`src/rtl/coherence_bus_arbiter_if.sv`:
```
// Coherence bus interface: groups the L1 request/grant handshake, the snoop
// broadcast with its per-cache responses, and the L2 access handshake.
//   master : the arbiter side (drives grants, snoops and L2 requests)
//   slave  : the caches / L2 side (drives requests, snoop responses, l2_done)
// Signals:
//   req/req_op/req_addr        per-cache transaction request, op and line address
//   gnt/done/shared_out        one-hot grant, completion pulse, shared status
//   snoop_valid/op/addr/src    snoop broadcast; cache snoop_src ignores it
//   snoop_ack/shared/dirty     per-cache snoop response
//   l2_rd_en/l2_wr_en/l2_addr  L2 request (level), l2_done completes it
interface coherence_bus_arbiter_if #(
  parameter int N_REQ  = 3,
  parameter int ADDR_W = 32
);
  localparam int SRC_W = $clog2(N_REQ);

  logic [N_REQ-1:0]        req;
  logic [2*N_REQ-1:0]      req_op;
  logic [N_REQ*ADDR_W-1:0] req_addr;
  logic [N_REQ-1:0]        gnt;
  logic [N_REQ-1:0]        done;
  logic                    shared_out;

  logic                    snoop_valid;
  logic [1:0]              snoop_op;
  logic [ADDR_W-1:0]       snoop_addr;
  logic [SRC_W-1:0]        snoop_src;
  logic [N_REQ-1:0]        snoop_ack;
  logic [N_REQ-1:0]        snoop_shared;
  logic [N_REQ-1:0]        snoop_dirty;

  logic                    l2_rd_en;
  logic                    l2_wr_en;
  logic [ADDR_W-1:0]       l2_addr;
  logic                    l2_done;

  modport master (
    input  req, req_op, req_addr, snoop_ack, snoop_shared, snoop_dirty, l2_done,
    output gnt, done, shared_out, snoop_valid, snoop_op, snoop_addr, snoop_src,
           l2_rd_en, l2_wr_en, l2_addr
  );

  modport slave (
    output req, req_op, req_addr, snoop_ack, snoop_shared, snoop_dirty, l2_done,
    input  gnt, done, shared_out, snoop_valid, snoop_op, snoop_addr, snoop_src,
           l2_rd_en, l2_wr_en, l2_addr
  );
endinterface

```
`src/rtl/coherence_bus_arbiter.sv`:
```
// Shared snoop-bus controller for N_REQ private L1 caches and a common L2.
// Grants the bus round-robin, broadcasts BusRd/BusRdX/BusUpgr as snoops to
// the other caches, sequences a dirty flush and the L2 read/write, then
// returns a done pulse plus shared status to the requester.
// Ports:
//   clk        rising-edge clock
//   rst_n      asynchronous active-low reset
//   bus        coherence_bus_arbiter_if.master (requests, snoops, L2)
//   proto_err  sticky protocol-error flag, cleared only by reset
module coherence_bus_arbiter #(
  parameter int N_REQ  = 3,
  parameter int ADDR_W = 32
) (
  input  logic                    clk,
  input  logic                    rst_n,
  coherence_bus_arbiter_if.master bus,
  output logic                    proto_err
);
  localparam int SRC_W = $clog2(N_REQ);

  localparam logic [1:0] OP_RD   = 2'b00;
  localparam logic [1:0] OP_RDX  = 2'b01;
  localparam logic [1:0] OP_UPGR = 2'b10;
  localparam logic [1:0] OP_WB   = 2'b11;

  typedef enum logic [2:0] {
    ST_IDLE,
    ST_SNOOP,
    ST_FLUSH,
    ST_L2_ACCESS,
    ST_COMPLETE
  } state_t;

  state_t             state_reg, state_next;
  logic [SRC_W-1:0]   rr_ptr_reg, rr_ptr_next;
  logic [SRC_W-1:0]   src_reg, src_next;
  logic [1:0]         op_reg, op_next;
  logic [ADDR_W-1:0]  addr_reg, addr_next;
  logic [N_REQ-1:0]   ack_seen_reg, ack_seen_next;
  logic [N_REQ-1:0]   shared_acc_reg, shared_acc_next;
  logic [N_REQ-1:0]   dirty_acc_reg, dirty_acc_next;
  logic               proto_err_reg, proto_err_next;

  // Per-requester views of the packed op/address buses.
  logic [1:0]         op_arr   [N_REQ];
  logic [ADDR_W-1:0]  addr_arr [N_REQ];
  logic [N_REQ-1:0]   src_onehot;
  logic               busy;

  generate
    for (genvar gi = 0; gi < N_REQ; gi++) begin : g_req
      assign op_arr[gi]     = bus.req_op[2*gi +: 2];
      assign addr_arr[gi]   = bus.req_addr[ADDR_W*gi +: ADDR_W];
      assign src_onehot[gi] = (src_reg == SRC_W'(gi));
      assign bus.gnt[gi]    = busy && src_onehot[gi];
      assign bus.done[gi]   = (state_reg == ST_COMPLETE) && src_onehot[gi];
    end
  endgenerate

  // Round-robin pick: scan candidates from rr_ptr upward with wrap. The loop
  // runs from the farthest candidate back to rr_ptr so the last hit wins,
  // which is the first requester in scan order.
  logic               pick_valid;
  logic [SRC_W-1:0]   pick_idx;
  logic [SRC_W:0]     cand;

  always_comb begin
    pick_valid = 1'b0;
    pick_idx   = '0;
    cand       = '0;
    for (int k = N_REQ - 1; k >= 0; k--) begin
      cand = {1'b0, rr_ptr_reg} + (SRC_W+1)'(k);
      if (cand >= (SRC_W+1)'(N_REQ)) begin
        cand = cand - (SRC_W+1)'(N_REQ);
      end
      if (bus.req[cand[SRC_W-1:0]]) begin
        pick_valid = 1'b1;
        pick_idx   = cand[SRC_W-1:0];
      end
    end
  end

  // Snoop response accumulation including this cycle's responses; the
  // owner's own lines are masked since it does not answer its own snoop.
  logic [N_REQ-1:0]   ack_now, shared_now, dirty_now;
  logic               all_acked;
  logic               snoop_err;

  always_comb begin
    ack_now    = ack_seen_reg   | (bus.snoop_ack & ~src_onehot);
    shared_now = shared_acc_reg | (bus.snoop_ack & bus.snoop_shared & ~src_onehot);
    dirty_now  = dirty_acc_reg  | (bus.snoop_ack & bus.snoop_dirty & ~src_onehot);
    all_acked  = &(ack_now | src_onehot);
    // A dirty owner must be unique and exclusive, and an upgrade or
    // writeback implies the requester already owns the line.
    snoop_err  = ((dirty_now != '0) && ((op_reg == OP_UPGR) || (op_reg == OP_WB)))
              || ((dirty_now & (dirty_now - 1'b1)) != '0)
              || ((dirty_now != '0) && ((shared_now & ~dirty_now) != '0));
  end

  always_comb begin
    state_next      = state_reg;
    rr_ptr_next     = rr_ptr_reg;
    src_next        = src_reg;
    op_next         = op_reg;
    addr_next       = addr_reg;
    ack_seen_next   = ack_seen_reg;
    shared_acc_next = shared_acc_reg;
    dirty_acc_next  = dirty_acc_reg;
    proto_err_next  = proto_err_reg;

    case (state_reg)
      ST_IDLE: begin
        if (pick_valid) begin
          src_next        = pick_idx;
          op_next         = op_arr[pick_idx];
          addr_next       = addr_arr[pick_idx];
          ack_seen_next   = '0;
          shared_acc_next = '0;
          dirty_acc_next  = '0;
          // Writebacks carry the only valid copy; no snoop is needed.
          state_next      = (op_arr[pick_idx] == OP_WB) ? ST_L2_ACCESS : ST_SNOOP;
        end
      end

      ST_SNOOP: begin
        ack_seen_next   = ack_now;
        shared_acc_next = shared_now;
        dirty_acc_next  = dirty_now;
        if (snoop_err) begin
          proto_err_next = 1'b1;
        end
        if (all_acked) begin
          if ((dirty_now != '0) && ((op_reg == OP_RD) || (op_reg == OP_RDX))) begin
            state_next = ST_FLUSH;
          end else if (op_reg == OP_UPGR) begin
            state_next = ST_COMPLETE;
          end else begin
            state_next = ST_L2_ACCESS;
          end
        end
      end

      ST_FLUSH: begin
        if (bus.l2_done) begin
          state_next = ST_L2_ACCESS;
        end
      end

      ST_L2_ACCESS: begin
        if (bus.l2_done) begin
          state_next = ST_COMPLETE;
        end
      end

      ST_COMPLETE: begin
        rr_ptr_next = (src_reg == SRC_W'(N_REQ - 1)) ? '0 : src_reg + 1'b1;
        state_next  = ST_IDLE;
      end

      default: begin
        state_next = ST_IDLE;
      end
    endcase
  end

  always_ff @(posedge clk or negedge rst_n) begin
    if (!rst_n) begin
      state_reg      <= ST_IDLE;
      rr_ptr_reg     <= '0;
      src_reg        <= '0;
      op_reg         <= '0;
      addr_reg       <= '0;
      ack_seen_reg   <= '0;
      shared_acc_reg <= '0;
      dirty_acc_reg  <= '0;
      proto_err_reg  <= 1'b0;
    end else begin
      state_reg      <= state_next;
      rr_ptr_reg     <= rr_ptr_next;
      src_reg        <= src_next;
      op_reg         <= op_next;
      addr_reg       <= addr_next;
      ack_seen_reg   <= ack_seen_next;
      shared_acc_reg <= shared_acc_next;
      dirty_acc_reg  <= dirty_acc_next;
      proto_err_reg  <= proto_err_next;
    end
  end

  assign busy            = (state_reg != ST_IDLE);
  assign bus.snoop_valid = (state_reg == ST_SNOOP);
  assign bus.snoop_op    = op_reg;
  assign bus.snoop_addr  = addr_reg;
  assign bus.snoop_src   = src_reg;
  assign bus.shared_out  = (state_reg == ST_COMPLETE) && (op_reg == OP_RD) && (shared_acc_reg != '0);
  assign bus.l2_wr_en    = (state_reg == ST_FLUSH) || ((state_reg == ST_L2_ACCESS) && (op_reg == OP_WB));
  assign bus.l2_rd_en    = (state_reg == ST_L2_ACCESS) && (op_reg != OP_WB);
  assign bus.l2_addr     = addr_reg;
  assign proto_err       = proto_err_reg;
endmodule

```
`src/flat_wrapper.sv`:
```
// flat-port wrapper written by rule: the top's interface ports become plain ports
module coherence_bus_arbiter_flat 
#(
  parameter int N_REQ  = 3,
  parameter int ADDR_W = 32
)
  (clk, rst_n, proto_err, bus_req, bus_req_op, bus_req_addr, bus_snoop_ack, bus_snoop_shared, bus_snoop_dirty, bus_l2_done, bus_gnt, bus_done, bus_shared_out, bus_snoop_valid, bus_snoop_op, bus_snoop_addr, bus_snoop_src, bus_l2_rd_en, bus_l2_wr_en, bus_l2_addr);
  coherence_bus_arbiter_if #(.N_REQ(N_REQ), .ADDR_W(ADDR_W)) bus_i ();
  input  logic clk;
  input  logic rst_n;
  output logic proto_err;
  input wire logic [$bits(bus_i.req)-1:0] bus_req;
  input wire logic [$bits(bus_i.req_op)-1:0] bus_req_op;
  input wire logic [$bits(bus_i.req_addr)-1:0] bus_req_addr;
  input wire logic [$bits(bus_i.snoop_ack)-1:0] bus_snoop_ack;
  input wire logic [$bits(bus_i.snoop_shared)-1:0] bus_snoop_shared;
  input wire logic [$bits(bus_i.snoop_dirty)-1:0] bus_snoop_dirty;
  input wire logic [$bits(bus_i.l2_done)-1:0] bus_l2_done;
  output wire logic [$bits(bus_i.gnt)-1:0] bus_gnt;
  output wire logic [$bits(bus_i.done)-1:0] bus_done;
  output wire logic [$bits(bus_i.shared_out)-1:0] bus_shared_out;
  output wire logic [$bits(bus_i.snoop_valid)-1:0] bus_snoop_valid;
  output wire logic [$bits(bus_i.snoop_op)-1:0] bus_snoop_op;
  output wire logic [$bits(bus_i.snoop_addr)-1:0] bus_snoop_addr;
  output wire logic [$bits(bus_i.snoop_src)-1:0] bus_snoop_src;
  output wire logic [$bits(bus_i.l2_rd_en)-1:0] bus_l2_rd_en;
  output wire logic [$bits(bus_i.l2_wr_en)-1:0] bus_l2_wr_en;
  output wire logic [$bits(bus_i.l2_addr)-1:0] bus_l2_addr;
  assign bus_i.req = bus_req;
  assign bus_i.req_op = bus_req_op;
  assign bus_i.req_addr = bus_req_addr;
  assign bus_i.snoop_ack = bus_snoop_ack;
  assign bus_i.snoop_shared = bus_snoop_shared;
  assign bus_i.snoop_dirty = bus_snoop_dirty;
  assign bus_i.l2_done = bus_l2_done;
  assign bus_gnt = bus_i.gnt;
  assign bus_done = bus_i.done;
  assign bus_shared_out = bus_i.shared_out;
  assign bus_snoop_valid = bus_i.snoop_valid;
  assign bus_snoop_op = bus_i.snoop_op;
  assign bus_snoop_addr = bus_i.snoop_addr;
  assign bus_snoop_src = bus_i.snoop_src;
  assign bus_l2_rd_en = bus_i.l2_rd_en;
  assign bus_l2_wr_en = bus_i.l2_wr_en;
  assign bus_l2_addr = bus_i.l2_addr;
  coherence_bus_arbiter #(.N_REQ(N_REQ), .ADDR_W(ADDR_W)) u_core (.clk(clk), .rst_n(rst_n), .bus(bus_i), .proto_err(proto_err));
endmodule
```
`config.mk`:
```
export PLATFORM = ihp-sg13g2
export DESIGN_NAME = coherence_bus_arbiter_flat
export DESIGN_NICKNAME = d
export VERILOG_FILES = /design/src/rtl/coherence_bus_arbiter_if.sv /design/src/rtl/coherence_bus_arbiter.sv /design/src/flat_wrapper.sv
export SDC_FILE = /design/constraint.sdc
export NUM_CORES = 1
export LEC_CHECK = 0
export BUFFER_PORTS_ARGS = -buffer_cell sg13g2_buf_4
export CAP_MARGIN = 30
export CORE_MARGIN = 25
export CORE_UTILIZATION = 48
export CTS_BUF_LIST = sg13g2_buf_2
export DETAILED_ROUTE_END_ITERATION = 7
export GPL_ROUTABILITY_DRIVEN = 0
export PLACE_DENSITY = 0.84
export SLEW_MARGIN = 20
export SYNTH_ARGS = -nofsm -noshare
export SYNTH_HDL_FRONTEND = slang
export SYNTH_SLANG_ARGS = --single-unit
```
`constraint.sdc`:
```
create_clock -name clk -period 1.5 [get_ports clk]
set_input_delay 0.3 -clock clk [delete_from_list [all_inputs] [get_ports clk]]
set_output_delay 0.3 -clock clk [all_outputs]
set_load 0.005 [all_outputs]
```
Word-level counts from Yosys, hierarchy flattened --
Cells that the tools add are included.
Storage, ports and cells: output and inout port bits 79, word-level logic and storage cells 118, register bits 51, bits of input ports 117
Cells by class: add/subtract/negate cells 7, bitwise operators 14, muxes and demuxes 34, reductions and logical operators 32, equal/unequal tests 15, magnitude comparators 7
Operators by type and width (count):
- binary-select mux 32 bit (select 2 bit) | 1
- 2-to-1 mux 32 bit | 2
- AND 3 bit | 7
- 2-to-1 mux 3 bit | 7
- 2-to-1 mux 2 bit | 10
- case mux 3 bit (2 select lines) | 3
- nonzero test 3 bit | 5
- logical AND 1 bit | 13
- OR 3 bit | 4
- case mux 3 bit (4 select lines) | 1
- < comparator 2 x 3 -> 1 bit, second input constant | 3
- == test 2 bit, second input constant | 4
- binary-select mux 1 bit (select 2 bit) | 3
- == test 3 x 2 -> 1 bit, second input constant | 2
- >= comparator 3 x 2 -> 1 bit, second input constant | 2
- 2-to-1 mux 1 bit | 6
- != test 2 bit, second input constant | 3
- NOT 3 bit | 2
- AND reduction 2 bit | 3
- subtractor 2 bit, second input constant | 3
- logical OR 1 bit | 5
- binary-select mux 2 bit (select 2 bit) | 1
- == test 2 x 1 -> 1 bit, second input constant | 2
- logical NOT 2 bit | 2
- 14 further kinds | 15

Logic depth before layout (Yosys ltp) --
Gate-level depths: netlist (run 1).
word-level depth 16, gate-level depth with buffers 9, depth with buffers taken out 7

Worst setup path before layout (run 1) --
Ideal clock, no wire load.
path kind input to register, from input port bus_req[2], to register u_core.state_reg[1], data required time 1374 ps, path slack 322 ps, setup time 126 ps, data arrival time 1053 ps, buffers on the path 1, cell stages on the path 7, path through nor2b_1 o21ai_1 nand3_1 buf_4 a221oi_1 or4_1 a21oi_1
On the way: cells in the longest elaborated chain, start to end 13, elaborated cells between the ends (all ways) 22, those cells by class eq/ne: 2; mux: 18; bitwise: 1; reduce/logical: 1
RTL lines:
- start: declaration | line flat_wrapper.sv:12 | input wire logic [$bits(bus_i.req)-1:0] bus_req;
- binary-select mux 1 bit (select 2 bit) | line coherence_bus_arbiter.sv:76 | if (bus.req[cand[SRC_W-1:0]]) begin
- 2-to-1 mux 1 bit (not written as such) | line coherence_bus_arbiter.sv:76
- 2-to-1 mux 2 bit (3 in series) | line coherence_bus_arbiter.sv:76
- NOT 2 -> 3 bit (not written as such) | line coherence_bus_arbiter.sv:122 | state_next = (op_arr[pick_idx] == OP_WB) ? ST_L2_ACCESS : ST_SNOOP;
- binary-select mux 2 bit (select 2 bit) | line coherence_bus_arbiter.sv:122
- 2-to-1 mux 2 bit (not written as such) (2 in series) | line coherence_bus_arbiter.sv:122
- == test 2 bit | line coherence_bus_arbiter.sv:122
- 2-to-1 mux 2 bit | line coherence_bus_arbiter.sv:122
- 2-to-1 mux 3 bit | line coherence_bus_arbiter.sv:114 | if (pick_valid) begin
- case mux 3 bit (4 select lines) | line coherence_bus_arbiter.sv:112 | case (state_reg)
- end signal: assignment | line coherence_bus_arbiter.sv:179 | state_reg <= state_next;
- end: declaration | line coherence_bus_arbiter.sv:34 | state_t state_reg, state_next;
Parallel ways exist; a longest one is shown, timed or not. The select of a mux whose other input is x is not followed. A chain may end at the register's enable or synchronous reset.

Worst setup path after layout (run 1) --
from register u_core.state_reg[1], to output port bus_snoop_valid
On the way: cells in the longest elaborated chain, start to end 1
RTL lines:
- == test 3 x 1 -> 1 bit | line coherence_bus_arbiter.sv:192 | assign bus.snoop_valid = (state_reg == ST_SNOOP);
- end: declaration | line flat_wrapper.sv:22 | output wire logic [$bits(bus_i.snoop_valid)-1:0] bus_snoop_valid;
Every way passes these cells.

==> results of run 1 <==
==> cells by family after synthesis <==
| family | synth area share |
|---|---|
| simple gates | 0.180 |
| compound gates | 0.182 |
| buf+inv | 0.0970 |
| flops | 0.436 |
| mux | 0.105 |
==> routing by layer <==
metal,routed length [um],vias up
Metal2,10400,1530
Metal4,795,5
Metal5,36,-
Metal1,-,1721
Metal3,7110,120
==> per-stage QoR <==
| step | instances | power (uW) |
|---|---|---|
| 6_report | 585 | 6730 |
| 4_1_cts | 582 | 6730 |
| 5_1_grt | 585 | 7180 |
| 2_1_floorplan | 383 | 4640 |
| 3_5_place_dp | 568 | 6320 |
| 3_3_place_gp | 568 | 6190 |
==> worst max-delay path, cell delays in order, from the launching register on <==
cell,delay [ps]
dfrbpq_1,220
buf_1,140
nand2b_2,160
inv_2,100
buf_2,120
buf_4,90
==> cells in the mapped netlist (2+ instances only) <==
library cell,number,area share
dfrbpq_1,51,0.44
mux2_1,33,0.10
inv_1,8,0.0076
nor2b_2,2,0.0044
buf_8,4,0.016
nor3_1,5,0.0079
a21oi_1,15,0.024
nand2b_1,10,0.016
and2_1,3,0.0048
buf_2,2,0.0032
buf_4,5,0.013
nand2_1,40,0.051
nand3_1,4,0.0063
nor2_1,49,0.062
a21o_1,9,0.020
nor2b_1,5,0.0079
a22oi_1,5,0.0095
buf_1,44,0.056
o21ai_1,75,0.12
a221oi_1,4,0.010
and3_1,3,0.0067
==> final timing paths <==
check,from,depth (start not counted),endpoint,slack [ps]
setup / recovery,u_core.state_reg[1],5,bus_snoop_valid,120
max in group asynchronous,rst_n,3,u_core.bus.l2_addr[21],810
hold / removal,bus_snoop_shared[0],3,u_core.shared_acc_reg[0],230
setup reg to reg,u_core.rr_ptr_reg[0],9,u_core.bus.l2_addr[14],130
hold reg to reg,u_core.ack_seen_reg[1],2,u_core.ack_seen_reg[1],300
min in group asynchronous,rst_n,1,u_core.proto_err,260
==> area by class of cell <==
cell class,instances,area (sq um),share of cell area
repair buffers,243,3250,0.378
multi-input cells,268,2690,0.313
flip-flops and latches,51,2500,0.291
clock buffers,9,81.6,0.00950
inverters,9,50.8,0.00591
clock inverters,5,27.2,0.00317
==> cell usage in the layout (no fill, tap or decap), types with 2 or more instances in the layout <==
cell | netlist | layout
a221oi_1 | 4 | 4
and2_1 | 3 | 3
inv_1 | 8 | 13
o21ai_1 | 75 | 75
buf_1 | 44 | 35
and3_1 | 3 | 3
nor2b_2 | 2 | 3
dfrbpq_1 | 51 | 50
buf_8 | 4 | 2
nor2b_1 | 5 | 4
nor2_1 | 49 | 49
a22oi_1 | 5 | 5
mux2_1 | 33 | 33
a21o_1 | 9 | 9
nand2b_1 | 10 | 10
nor3_1 | 5 | 5
a21oi_1 | 15 | 15
nand2_1 | 40 | 39
buf_2 | 2 | 17
buf_4 | 5 | 198
nand3_1 | 4 | 4
==> power groups by stage <==
stage | sequential, uW | combinational, uW | clock [uW]
floorplan | 2980 | 1660 | 0
detailed placement | 3120 | 3200 | 0
global route | 3140 | 3540 | 493
CTS | 3080 | 3210 | 436
global placement | 3100 | 3100 | 0
finish | 3080 | 3230 | 423
==> what timing repair did <==
action,4_1_cts,5_1_grt
setup buffers,0,3
gates resized for setup,1,4
setup endpoints to repair,2,16
pin swaps,0,1
==> impl_metrics.py, run 1 <==
metrics = {
    "cts": {
        "cts.path.max_buffers": 2,
        "htreeDepth": 3,
        "cts_hold_buf": 0,
        "cts_tree": "built",
        "root_buffer": "buf_2",
        "cts_sinks": 51,
        "clkTransAtPathRegs_ps": 80,
        "clock_latency_ps": 250,
        "cts_inserted_buffers": 9,
    },
    "sta": {
        "max_freq_mhz": 723,
        "whs_ps": 233,
        "fin_crit_sh": 0.923,
        "timing.final.max_slew_violations": 0,
        "maxSlewHeadroom": 0.882,
        "fin_ws_ps": 116,
        "finalSetupTns_ps": 0,
        "worst_pin_slew_ps": 296,
        "finalSetupViolations": 0,
        "period_needed_ps": 1380,
        "fanout_violations": 0,
        "rsz0062_at_grt": "no",
        "hold_violations": 0,
        "finClkSkew_ps": 3.48,
    },
    "synth": {
        "netlist_instances": 383,
        "synth_area_sq_um": 5730,
        "synth_flop_cell": "dfrbpq_1",
        "synth_area_per_cell_sq_um": 15.0,
        "synth_seq_area_share": 0.436,
        "synthDistinctLibCells": 28,
        "syn_nets": 500,
        "yosysWarnings": 1,
        "ys_seq_elements": 51,
    },
    "finish": {
        "syn_to_final_growth_pct": 50.2,
        "postLayoutCoreUtil": 0.749,
        "nets": 699,
        "num_antenna_cells": 0,
        "nFillCells": 530,
        "final_layout_size_suffix_gt1_frac": 0.386,
        "largest_reg_flops": 32,
        "fin_area_sq_um": 8600,
    },
    "floorplanning": {
        "taps": 0,
        "ios": 196,
        "start_util": 0.499,
        "die_y_um": 159,
        "fp.dieArea_sq_um": 25400,
        "fp.dieW_um": 159,
        "core-area_sq_um": 11500,
        "rows": 28,
    },
    "pwr": {
        "p_comb_frac": 0.480,
        "power_density_nw_per_um2": 783,
        "leakagePower_uw": 0.259,
        "p_seq_frac": 0.457,
        "clock_power_share": 0.063,
        "vdd_drop_max_uv": 9860,
        "switchingPower_uw": 2120,
        "intPower_uw": 4610,
        "sw_frac_of_total": 0.315,
    },
    "routing": {
        "firstDrtPassIters": 4,
        "routed_via_density": 5.77,
        "totalWireLength_um": 18300,
        "drtIter0Drc": 230,
        "drc_errors": 0,
        "avgRoutedWirePerCell_um": 31.3,
        "vias": 3376,
        "postRouteAntennaNets": 0,
    },
    "setup_path": {
        "critPathMaxFanout": 8,
        "cp.arrival_ps": 1080,
        "worst_setup_path_end_kind": "output port",
        "critPathKind": "flop to output port",
        "start_kind": "flop",
        "required_ps": 1200,
    },
    "global_routing": {
        "grt_use_metal3": 0.132,
        "grt_max_degree": 9,
        "use_metal2": 0.261,
        "grt_pass1_wl_um": 26800,
        "grtUsageTotal": 0.0957,
        "antenna_found_initial": 0,
        "busiest_layer": "Metal2",
        "grt_pass1_vias": 3444,
        "grt_use_metal4": 0.00560,
        "grt-ovfl-total": 0,
    },
    "place": {
        "post-dp-hpwl_um": 16000,
        "pre_cts_ws_ps": -71.8,
        "postPlaceCellArea_sq_um": 8440,
        "portBuffers": 195,
    },
    "min_path": {
        "hold_class": "input port to flop",
    },
    "run_status": {
        "status": "finished clean",
    },
    "flow_run": {
        "maxCapViolCount": 0,
    },
}
No activity file was read; power rests on OpenSTA's default activity.
==> inputs of run 2 (changes only) <==
CORE_MARGIN = not set   (was 25)
PLACE_DENSITY = 0.95   (was 0.84)
==> run 2 against run 1 <==
  * First-iteration DRC count is 20% lower
  * Final area is 0.65% lower
  * Global-route usage is 1.0 points higher
  * Die area is 18% lower
  * Worst setup slack worse by 20 ps
  * Cell count is 1.0% lower
  * Wire length is 10% lower
  * Non-clock buffer count is 6 lower
  * Register-to-register slack hardly changed
  * Clock skew is 11 ps higher
  * Sequential power hardly changed
  * Critical path type unchanged
  * Largest cell class unchanged
==> impl_metrics.py, run 2 (same netlist as run 1, synthesis figures left out) <==
metrics = {
    "run_status": {
        "status": "finished clean",
    },
    "sta": {
        "maxSlewHeadroom": 0.894,
        "max_freq_mhz": 713,
        "timing.final.max_slew_violations": 0,
        "fin_ws_ps": 96.5,
        "fanout_violations": 0,
        "hold_violations": 0,
        "period_needed_ps": 1400,
        "finalSetupTns_ps": 0,
        "worst_pin_slew_ps": 266,
        "finalSetupViolations": 0,
        "finClkSkew_ps": 14.3,
        "fin_crit_sh": 0.936,
    },
    "setup_path": {
        "start_kind": "flop",
        "worst_setup_path_end_kind": "output port",
        "slowest_stage": "dfrbpq_1",
        "critPathMaxFanout": 6,
        "critPathKind": "flop to output port",
        "path_buf_inv": 3,
        "required_ps": 1200,
        "cpPeakStageDelay_ps": 260,
        "crit_family": "buffers and inverters",
        "cp.arrival_ps": 1100,
        "path_cells": "nor2b_2 > nand2b_2 > inv_2 > buf_2 > buf_4",
    },
    "place": {
        "pre_cts_ws_ps": 72.1,
        "post-dp-hpwl_um": 14200,
        "portBuffers": 195,
    },
    "routing": {
        "drtIter0Drc": 183,
        "postRouteAntennaNets": 0,
        "firstDrtPassIters": 4,
        "totalWireLength_um": 16400,
        "avgRoutedWirePerCell_um": 28.4,
        "drc_errors": 0,
        "vias": 3335,
        "routed_via_density": 5.76,
    },
    "cts": {
        "clock_latency_ps": 270,
        "htreeDepth": 3,
        "root_buffer": "buf_2",
        "cts_tree": "built",
        "cts_sinks": 51,
        "clkTransAtPathRegs_ps": 70,
        "cts_hold_buf": 0,
        "cts.path.max_buffers": 2,
        "cts_inserted_buffers": 9,
    },
    "floorplanning": {
        "fp.dieW_um": 144,
        "fp.dieArea_sq_um": 20800,
        "core-area_sq_um": 11500,
        "start_util": 0.497,
        "die_y_um": 144,
        "rows": 28,
        "taps": 0,
        "ios": 196,
    },
    "global_routing": {
        "antenna_found_initial": 0,
        "grt_pass1_wl_um": 24800,
        "grtUsageTotal": 0.106,
        "grt_pass1_vias": 3434,
        "grt_max_degree": 9,
        "grt-ovfl-total": 0,
    },
    "pwr": {
        "leakagePower_uw": 0.272,
        "intPower_uw": 4600,
        "sw_frac_of_total": 0.310,
        "p_seq_frac": 0.463,
        "total_power_uw": 6660,
        "switchingPower_uw": 2060,
        "vdd_drop_max_uv": 9410,
        "clock_power_share": 0.064,
        "power_density_nw_per_um2": 780,
        "p_comb_frac": 0.473,
    },
    "finish": {
        "final_layout_size_suffix_gt1_frac": 0.387,
        "syn_to_final_growth_pct": 49.2,
        "largest_reg_flops": 32,
        "num_antenna_cells": 0,
        "layout_commonest_cell": "buf_4",
        "nets": 693,
        "final_cell_mix": "buf_4 (201), o21ai_1 (75), dfrbpq_1 (51), nor2_1 (49), nand2_1 (39)",
    },
    "min_path": {
        "hold_class": "input port to flop",
    },
    "flow_run": {
        "maxCapViolCount": 0,
    },
}
## run 2: area by class of cell
class	instances	area, sq um
repair buffers	237	3210
inverters	9	50.8
multi-input cells	268	2680
clock buffers	9	81.6
flip-flops and latches	51	2500
clock inverters	5	27.2
fillers	498	2990
## run 2: worst reg2reg max path, stage delays in order, from the launching register on
cell and delay (ps):
dfrbpq_1 270, nor3_2 240, nor2b_2 300, buf_1 220, o21ai_1 100, o21ai_1 100
## run 2: routing by layer
| layer | GRT usage | wire length, um | share of wire | vias up |
|---|---|---|---|---|
| Metal3 | 0.156 | 7090 | 0.43 | 102 |
| Metal5 | 0 | 18 | 0.0011 | - |
| Metal2 | 0.279 | 8660 | 0.53 | 1526 |
| Metal4 | 0.00372 | 660 | 0.040 | 3 |
| Metal1 | - | - | - | 1704 |
## run 2: power groups by stage
| stage | registers, uW | logic [uW] | clock network [uW] |
|---|---|---|---|
| 5_1_grt | 3150 | 3430 | 480 |
| 2_1_floorplan | 2980 | 1660 | 0 |
| 3_5_place_dp | 3120 | 3150 | 0 |
| 4_1_cts | 3080 | 3160 | 432 |
| 3_3_place_gp | 3090 | 3030 | 0 |
| 6_report | 3080 | 3160 | 424 |
## run 2: worst paths after layout
| check | slack, ps | startpoint | end | cells past startpoint |
|---|---|---|---|---|
| worst max-delay path | 100 | u_core.state_reg[0] | bus_snoop_valid | 5 |
| worst min-delay path | 210 | bus_snoop_shared[2] | u_core.shared_acc_reg[2] | 3 |
| worst max register to register | 130 | u_core.state_reg[2] | u_core.bus.l2_addr[29] | 5 |
| worst min register to register | 300 | u_core.ack_seen_reg[1] | u_core.ack_seen_reg[1] | 2 |
| max in group asynchronous | 810 | rst_n | u_core.bus.l2_addr[18] | 3 |
| min in group asynchronous | 230 | rst_n | u_core.proto_err | 1 |
## run 2: stage by stage
stage | cell area (sq um) | hold slack, ps | utilization | cells
final | 8540 | 209 | 0.741 | 579
after global routing | 8540 | 176 | 0.741 | 579
after CTS | 8540 | 191 | 0.740 | 579
after detailed placement | 8430 | 282 | 0.731 | 565
after global placement | 8430 | 277 | 0.731 | 565
after floorplan | 5730 | 262 | - | 383
## run 2: repair_timing
action / CTS / global route
setup buffers: 0 / 0
gates resized for setup: 0 / 2
endpoints found under the setup margin: 0 / 3
==> inputs of run 3 (changes only) <==
CELL_PAD_IN_SITES_DETAIL_PLACEMENT = 2   (was not set)
CELL_PAD_IN_SITES_GLOBAL_PLACEMENT = 2   (was not set)
CORE_UTILIZATION = 27   (was 48)
PLACE_DENSITY = 0.93   (was 0.95)
==> run 3 against run 2 <==
  * Sequential share of layout area decreased by 0.16 points
  * Critical path type unchanged
  * Non-clock buffer count increased by 9
  * Core utilization decreased by 33 points
  * Final area increased by 0.62%
  * Global-route usage decreased by 2.7 points
  * Largest power group unchanged
  * First-iteration DRC count decreased by 15%
  * Total power increased by 2.2%
  * Wire length increased by 18%
  * Highest routed layer is now Metal4
  * Clock skew decreased by 1.5 ps
  * Clock power increased by 5.7%
==> impl_metrics.py, run 3 (same netlist as run 1, synthesis figures left out) <==
metrics = {
    "place": {
        "portBuffers": 195,
        "dpl.cell_count": 572,
        "pre_cts_ws_ps": 14.5,
        "post-dp-hpwl_um": 16700,
    },
    "cts": {
        "cts.path.max_buffers": 2,
        "root_buffer": "buf_2",
        "clkTransAtPathRegs_ps": 90,
        "cts_hold_buf": 0,
        "cts_inserted_buffers": 9,
        "cts_sinks": 51,
        "cts_tree": "built",
        "clock_latency_ps": 270,
        "htreeDepth": 3,
    },
    "setup_path": {
        "reg2reg_depth": 6,
        "cpPeakStageDelay_ps": 240,
        "worst_setup_path_end_kind": "output port",
        "crit_family": "buffers and inverters",
        "crit_top_cell": "buf_2",
        "cp.arrival_ps": 1110,
        "required_ps": 1200,
        "critPathKind": "flop to output port",
        "path_cells": "buf_2 > nor2b_2 > nand2b_2 > inv_4 > buf_2 > buf_4",
        "path_depth": 6,
        "path_buf_inv": 4,
        "critPathMaxFanout": 8,
        "start_kind": "flop",
        "slowest_stage": "dfrbpq_2",
    },
    "pwr": {
        "vdd_drop_max_uv": 4790,
        "p_seq_frac": 0.454,
        "sw_frac_of_total": 0.321,
        "leakagePower_uw": 0.815,
        "switchingPower_uw": 2180,
        "clock_power_share": 0.066,
        "p_comb_frac": 0.480,
        "total_power_uw": 6810,
        "power_density_nw_per_um2": 792,
        "intPower_uw": 4630,
    },
    "floorplanning": {
        "taps": 0,
        "core-area_sq_um": 20800,
        "fp.dieW_um": 181,
        "die_y_um": 181,
        "start_util": 0.275,
        "ios": 196,
        "fp.dieArea_sq_um": 32600,
        "rows": 38,
    },
    "routing": {
        "avgRoutedWirePerCell_um": 33.0,
        "firstDrtPassIters": 4,
        "top_layer": "Metal4",
        "totalWireLength_um": 19400,
        "postRouteAntennaNets": 0,
        "drc_errors": 0,
        "vias": 3344,
        "routed_via_density": 5.69,
        "wl_metal3_um": 7860,
        "wl_metal4_um": 253,
        "drtIter0Drc": 156,
        "route.layer.metal2.wl_um": 11300,
    },
    "finish": {
        "nFillCells": 1424,
        "largest_reg_flops": 32,
        "num_antenna_cells": 0,
        "layout_commonest_cell": "buf_4",
        "final_layout_size_suffix_gt1_frac": 0.386,
        "nets": 702,
        "final_cell_mix": "buf_4 (197), o21ai_1 (75), dfrbpq_1 (50), nor2_1 (49), nand2_1 (39)",
        "syn_to_final_growth_pct": 50.1,
        "stdcell_count": 588,
    },
    "sta": {
        "hold_violations": 0,
        "timing.final.max_slew_violations": 0,
        "rsz0062_at_grt": "no",
        "fin_crit_sh": 0.938,
        "maxSlewHeadroom": 0.881,
        "finalSetupViolations": 0,
        "finalSetupTns_ps": 0,
        "period_needed_ps": 1410,
        "finClkSkew_ps": 12.8,
        "worst_pin_slew_ps": 298,
        "fin_ws_ps": 93.7,
        "max_freq_mhz": 711,
        "fanout_violations": 0,
    },
    "run_status": {
        "status": "finished clean",
    },
    "global_routing": {
        "grtUsageTotal": 0.0785,
        "antenna_found_initial": 0,
        "grt_pass1_vias": 3721,
        "grt_pass1_wl_um": 29100,
        "grt_max_degree": 9,
        "grt-ovfl-total": 0,
    },
    "flow_run": {
        "maxCapViolCount": 0,
    },
    "min_path": {
        "hold_class": "input port to flop",
        "holdPathStages": 3,
    },
}
## run 3: cell types whose count changed in the layout (fill, tap and decap cells not counted), sizes merged
cell	previous run	this run
buf	246	255
## run 3: timing repair
action | 4_1_cts | 5_1_grt
endpoints found under the setup margin | 1 | 2
cloned | 0 | 0
setup buffers | 0 | 2
endpoints found under the hold margin | 0 | 0
resized for setup | 3 | 2
## run 3: path summary, 6_finish.rpt
check | startpoint | to | slack (ps)
hold reg to reg | u_core.ack_seen_reg[0] | u_core.ack_seen_reg[0] | 310
setup / recovery | u_core.state_reg[0] | bus_snoop_valid | 90
min in group asynchronous | rst_n | u_core.bus.l2_addr[4] | 260
hold / removal | bus_snoop_shared[2] | u_core.shared_acc_reg[2] | 230
setup reg to reg | u_core.state_reg[2] | u_core.bus.l2_addr[30] | 170
max in group asynchronous | rst_n | u_core.bus.l2_addr[19] | 860
## run 3: power groups by stage
stage / registers (uW) / clock network [uW] / logic [uW]
6_report: 3100 / 448 / 3270
5_1_grt: 3160 / 516 / 3590
4_1_cts: 3100 / 465 / 3290
3_5_place_dp: 3140 / 0 / 3270
3_3_place_gp: 3110 / 0 / 3130
2_1_floorplan: 2980 / 0 / 1660
## run 3: worst reg2reg max path: stages (launching register included)
cell and delay, ps:
dfrbpq_1 280, nor3_2 190, nor2b_2 260, buf_2 180, buf_2 130, o21ai_1 70, o21ai_1 100
## run 3: area by class of cell
| type | count | area (sq um) | share of cell area |
|---|---|---|---|
| Timing Repair Buffer | 246 | 3260 | 0.379 |
| Multi-Input combinational cell | 268 | 2680 | 0.311 |
| Sequential cell | 51 | 2500 | 0.291 |
| Clock buffer | 9 | 81.6 | 0.00950 |
| Inverter | 9 | 54.4 | 0.00633 |
| Clock inverter | 5 | 27.2 | 0.00317 |
## run 3: metal layers
metal | track usage | up-vias
Metal5 | 0 | -
Metal3 | 0.112 | 43
Metal4 | 0.00150 | 0
Metal2 | 0.212 | 1577
Metal1 | - | 1724
## run 3: stage by stage
step	hold slack [ps]	area [sq um]	util
after global routing	190	8590	0.413
after detailed placement	289	8460	0.406
after CTS	210	8570	0.412
after floorplan	262	5730	-
final	227	8590	0.413
after global placement	276	8460	0.406
